## src/rtl/stopwatch_sequencer.sv

```systemverilog
// Stopwatch control front end: turns start/stop and lap/clear button edges into
// stopwatch command pulses and buffers lap times in a show-ahead FIFO.
module stopwatch_sequencer #(
    parameter int DATA_WIDTH = 16,
    parameter int LAP_DEPTH  = 4
) (
    input  logic                          clk,
    input  logic                          resetn,
    input  logic                          btn_ss,
    input  logic                          btn_lr,
    input  logic [DATA_WIDTH-1:0]         count,
    output logic                          sw_start,
    output logic                          sw_stop,
    output logic                          sw_reset,
    output logic                          running,
    output logic [DATA_WIDTH-1:0]         lap_data,
    output logic                          lap_valid,
    input  logic                          lap_ready,
    output logic [$clog2(LAP_DEPTH):0]    lap_level,
    output logic                          lap_overflow
);

    localparam int AW = $clog2(LAP_DEPTH);
    localparam int LW = AW + 1;

    typedef enum logic [1:0] {IDLE, RUN, PAUSE} state_t;

    state_t state_reg, state_next;
    logic   ss_q_reg, lr_q_reg;
    logic   ss_e, lr_e;
    logic   start_reg, stop_reg, reset_reg;
    logic   start_next, stop_next, reset_next;
    logic   push, flush;

    assign ss_e = btn_ss & ~ss_q_reg;
    assign lr_e = btn_lr & ~lr_q_reg;

    // State, edge-detect history and registered command pulses
    always_ff @(posedge clk or negedge resetn) begin
        if (!resetn) begin
            state_reg <= IDLE;
            ss_q_reg  <= 1'b0;
            lr_q_reg  <= 1'b0;
            start_reg <= 1'b0;
            stop_reg  <= 1'b0;
            reset_reg <= 1'b1;
        end else begin
            state_reg <= state_next;
            ss_q_reg  <= btn_ss;
            lr_q_reg  <= btn_lr;
            start_reg <= start_next;
            stop_reg  <= stop_next;
            reset_reg <= reset_next;
        end
    end

    always_comb begin
        state_next = state_reg;
        case (state_reg)
            IDLE:    if (ss_e) state_next = RUN;
            RUN:     if (ss_e) state_next = PAUSE;
            PAUSE: begin
                if (lr_e)      state_next = IDLE;
                else if (ss_e) state_next = RUN;
            end
            default: state_next = IDLE;
        endcase
    end

    // Clear beats start when both buttons rise together in PAUSE
    always_comb begin
        start_next = 1'b0;
        stop_next  = 1'b0;
        reset_next = 1'b0;
        push       = 1'b0;
        flush      = 1'b0;
        case (state_reg)
            IDLE:  start_next = ss_e;
            RUN: begin
                stop_next = ss_e;
                push      = lr_e;
            end
            PAUSE: begin
                reset_next = lr_e;
                flush      = lr_e;
                start_next = ss_e & ~lr_e;
            end
            default: ;
        endcase
    end

    assign sw_start = start_reg;
    assign sw_stop  = stop_reg;
    assign sw_reset = reset_reg;
    assign running  = (state_reg == RUN);

    logic [DATA_WIDTH-1:0] mem [LAP_DEPTH];
    logic [AW-1:0]         wr_ptr_reg, rd_ptr_reg;
    logic [LW-1:0]         level_reg;
    logic                  ovf_reg;
    logic                  full, pop, push_ok, drop;

    assign full    = (level_reg == LW'(LAP_DEPTH));
    assign pop     = (level_reg != '0) & lap_ready;
    // A pop frees the slot in the same cycle, so a full buffer still accepts
    assign push_ok = push & (~full | pop);
    assign drop    = push & full & ~pop;

    always_ff @(posedge clk or negedge resetn) begin
        if (!resetn) begin
            wr_ptr_reg <= '0;
            rd_ptr_reg <= '0;
            level_reg  <= '0;
            ovf_reg    <= 1'b0;
        end else if (flush) begin
            wr_ptr_reg <= '0;
            rd_ptr_reg <= '0;
            level_reg  <= '0;
            ovf_reg    <= 1'b0;
        end else begin
            if (push_ok) wr_ptr_reg <= wr_ptr_reg + AW'(1);
            if (pop)     rd_ptr_reg <= rd_ptr_reg + AW'(1);
            if (push_ok && !pop)      level_reg <= level_reg + LW'(1);
            else if (!push_ok && pop) level_reg <= level_reg - LW'(1);
            if (drop) ovf_reg <= 1'b1;
        end
    end

    // Lap storage carries no reset so it maps onto plain RAM
    always_ff @(posedge clk) begin
        if (push_ok && !flush) mem[wr_ptr_reg] <= count;
    end

    assign lap_data     = mem[rd_ptr_reg];
    assign lap_valid    = (level_reg != '0);
    assign lap_level    = level_reg;
    assign lap_overflow = ovf_reg;

endmodule

```

## config.mk

```make
export PLATFORM = asap7
export DESIGN_NAME = stopwatch_sequencer
export DESIGN_NICKNAME = d
export VERILOG_FILES = /design/src/rtl/stopwatch_sequencer.sv
export SDC_FILE = /design/constraint.sdc
export NUM_CORES = 1
export LEC_CHECK = 0
export BUFFER_PORTS_ARGS = -buffer_cell BUFx2_ASAP7_75t_R
export CORE_MARGIN = 1
export CORE_UTILIZATION = 59
export CORNER = BC
export DETAILED_ROUTE_END_ITERATION = 16
export GPL_ROUTABILITY_DRIVEN = 0
export PLACE_DENSITY_LB_ADDON = 0.12
export SKIP_CTS_REPAIR_TIMING = 1
export SYNTH_ARGS = -nofsm -noshare
export SYNTH_HDL_FRONTEND = slang
export SYNTH_SLANG_ARGS = --single-unit
```

## constraint.sdc

```tcl
# times in ps, capacitances in fF
create_clock -name clk -period 200 [get_ports clk]
set_input_delay 10 -clock clk [delete_from_list [all_inputs] [get_ports clk]]
set_output_delay 10 -clock clk [all_outputs]
set_load 1 [all_outputs]
```

==> results.yml <==
status:
  status: "complete, but fails checks"
  failed_checks: "negative setup slack"
routing:
  dr.pass1.iters: 3
  drc: 0
  drtIter0Drc: 52
  wl_um: 908
  vias: 3733
  routedWlPerCell_um: 1.52
  viasPerCell: 6.25
  ant_nets: 0
power_and_ir_drop:
  p_comb_share_pct: 48.9
  p_total_w: 0.00309
  power_switching_share_pct: 32.6
  share_seq_of_total_power_pct: 39.9
  switching_power_w: 0.00101
  total_leakage_power_nw: 38.6
  p_int_w: 0.00208
  worst_ir_drop_vdd_mv: 13.5
  cellPowerDensity_mw_per_mm2: 47500
  power_frac_clock_pct: 11.2
setup_path:
  cp_cell_sequence: "BUFx6f, BUFx4f, NAND2x1, OA211x2, AO21x1, BUFx2"
  critPathLaunchType: "flip-flop"
  crit_path_end_kind: "primary output"
  critPathMaxStageDelay_ps: 46
  cp_data_required_time_ps: 190
  crit_fanout: 7
  arrival_ps: 195
  crit_family: "buffers and inverters"
  worst_path_max_delay_cell: "DFFASRHQNx1"
  crit_buf_inv: 3
  path_class: "flip-flop to primary output"
cells_and_area:
  finish.instance_area_um2: 65.0
  stdcell_count: 597
  largest_register_ffs: 64
  drive_gt1_share_pct: 44.0
  final_net_count: 543
  top_register: "mem"
  area_delta_synth_final_pct: 21.1
  antenna_cells: 0
grt:
  grt_util_m2_pct: 18.1
  grt_usage_pct: 7.69
  busiest_layer: "M2"
  grt_max_degree: 35
  grt_pass1_vias: 3121
  m3_usage_pct: 14.6
  grt_use_m4_pct: 2.27
  overflow: 0
  grt_pass1_wl_um: 1360
logic_synthesis:
  synth_top_flop_cell: "DFFHQNx1"
  yosys_register_bits: 79
  syn_area_um2: 53.7
  synth_cell_type_count: 29
  synth_area_leader_cell: "DFFHQNx1"
  synth-warning-count: 1
  yosysTopAreaCellShare_pct: 34.8
  synth.area.top_cells: "DFFHQNx1, NAND2x1, DFFASRHQNx1"
  synth_comb_area_leader: "compound AO/OA/AOI/OAI gates"
  synthCells: 407
  synthSimpleGateAreaFrac_pct: 22.2
  postSynth.asyncResetShare_pct: 19.0
  yosysSeqAreaShare_pct: 45.4
  syn_avg_cell_area_um2: 0.132
  synthAdderAreaFrac_pct: 0
  synth_compound_area_share_pct: 22.7
  synth_common_cells: "NAND2x1, DFFHQNx1, OA21x2"
  synth_most_common_cell: "NAND2x1"
  synth_xor_area_share_pct: 0.598
timing:
  relSlewSlack_pct: 84.1
  setup_viol: 16
  clock.fmax_mhz: 4890
  finClkSkew_ps: 4.53
  fin_ws_ps: -4.53
  tightest_slew_ps: 50.9
  drv_slew: 0
  rsz0062_at_grt: "yes"
  timing.final.crit_share_pct: 102
  finalHoldViolCount: 0
  period_needed_ps: 205
floorplan:
  core-area_um2: 89.8
  dieWidth_um: 11.5
  rows: 35
  dieArea_um2: 133
  die_h_um: 11.5
  initial_core_util_pct: 59.8
  ios: 46
clock_tree:
  ctsLongestPathBuffers: 2
  cts_made_buffers: 9
  cts_tree: "built"
  h-tree-depth: 3
  path_clk_slew_ps: 29
  clock_sinks: 79
  root_buffer: "BUFx2"
  clock_latency_ps: 46
placement:
  place_area_um2: 58.7
  port_buffers: 45
  dp.cells: 527
  dp_hpwl_um: 560
run:
  maxCapViolCount: 0
min_path:
  hp-class: "primary input to flip-flop"
## through the flow
step / util, % / setup TNS (ps) / setup slack, ps / hold slack, ps
after CTS: 66.9 / -301 / -20.7 / -39.7
after detailed placement: 65.3 / 0 / 7.83 / 14.8
after global routing: 72.3 / -153 / -11.4 / 0.211
after global placement: 65.3 / 0 / 9.98 / 14.5
after floorplan: - / 0 / 13.5 / -15.8
final: 72.3 / -43.5 / -4.53 / 2.75
## power by group through the flow
| stage | Clock (W) | Sequential, W | Combinational, W |
|---|---|---|---|
| global route | 0.000364 | 0.00125 | 0.00158 |
| global placement | 0 | 0.00125 | 0.00136 |
| finish | 0.000345 | 0.00123 | 0.00151 |
| CTS | 0.000349 | 0.00123 | 0.00137 |
| floorplan | 0 | 0.00124 | 0.00115 |
| detailed placement | 0 | 0.00125 | 0.00137 |
## layout make-up
| cell class | instances | area [µm²] |
|---|---|---|
| fill | 499 | 24.8 |
| tap | 70 | 2.04 |
| timing repair buffer | 115 | 9.80 |
| multi-input combinational | 256 | 24.6 |
| clock inverter | 2 | 0.146 |
| sequential | 79 | 24.3 |
| inverter | 46 | 2.08 |
| clock buffer | 14 | 1.31 |
| tie | 15 | 0.656 |
## placed cells by master, fill, tap and decap left out, drive strengths merged
| master | n |
|---|---|
| BUF | 129 |
| NAND2 | 71 |
| DFFHQN | 64 |
| OA21 | 53 |
| AO21 | 52 |
| INV | 48 |
| NOR2 | 33 |
| OA211 | 16 |
| DFFASRHQN | 15 |
| TIEHI | 15 |
| AND3 | 6 |
| AND2 | 5 |
| AND4 | 5 |
| OR3 | 4 |
| OR4 | 4 |
| XNOR2 | 2 |
| OR2 | 2 |
| NAND3 | 1 |
| NOR3 | 1 |
| OA221 | 1 |
## metal layers
layer | wire length, µm | up-vias
M5 | 29 | 0
M6 | 0 | 0
M2 | 371 | 2002
M3 | 443 | 155
M7 | 0 | -
M1 | - | 1537
M4 | 64 | 39
## worst min-delay path: stages
cell and delay (ps):
BUFx2 10, BUFx2 12, BUFx2 15, OA21x2 17
## final timing paths
check	end	startpoint	slack, ps	cells after the start
min reg2reg	mem[3][15]	mem[3][15]	46	2
max reg2reg	mem[2][7]	lr_q_reg	5	6
min	mem[3][5]	count[5]	3	4
max	lap_data[10]	rd_ptr_reg[0]	-5	6
min in group asynchronous	ss_q_reg	resetn	9	5
max in group asynchronous	sw_reset	resetn	157	5
## kinds of logic after synthesis
group / Yosys count
other: 1
buffers and inverters: 71
DFF: 79
xor gates and xnor gates: 2
AOI/OAI and AO/OA: 122
and+or+nand+nor: 132
No activity file was read; power rests on OpenSTA's default activity.
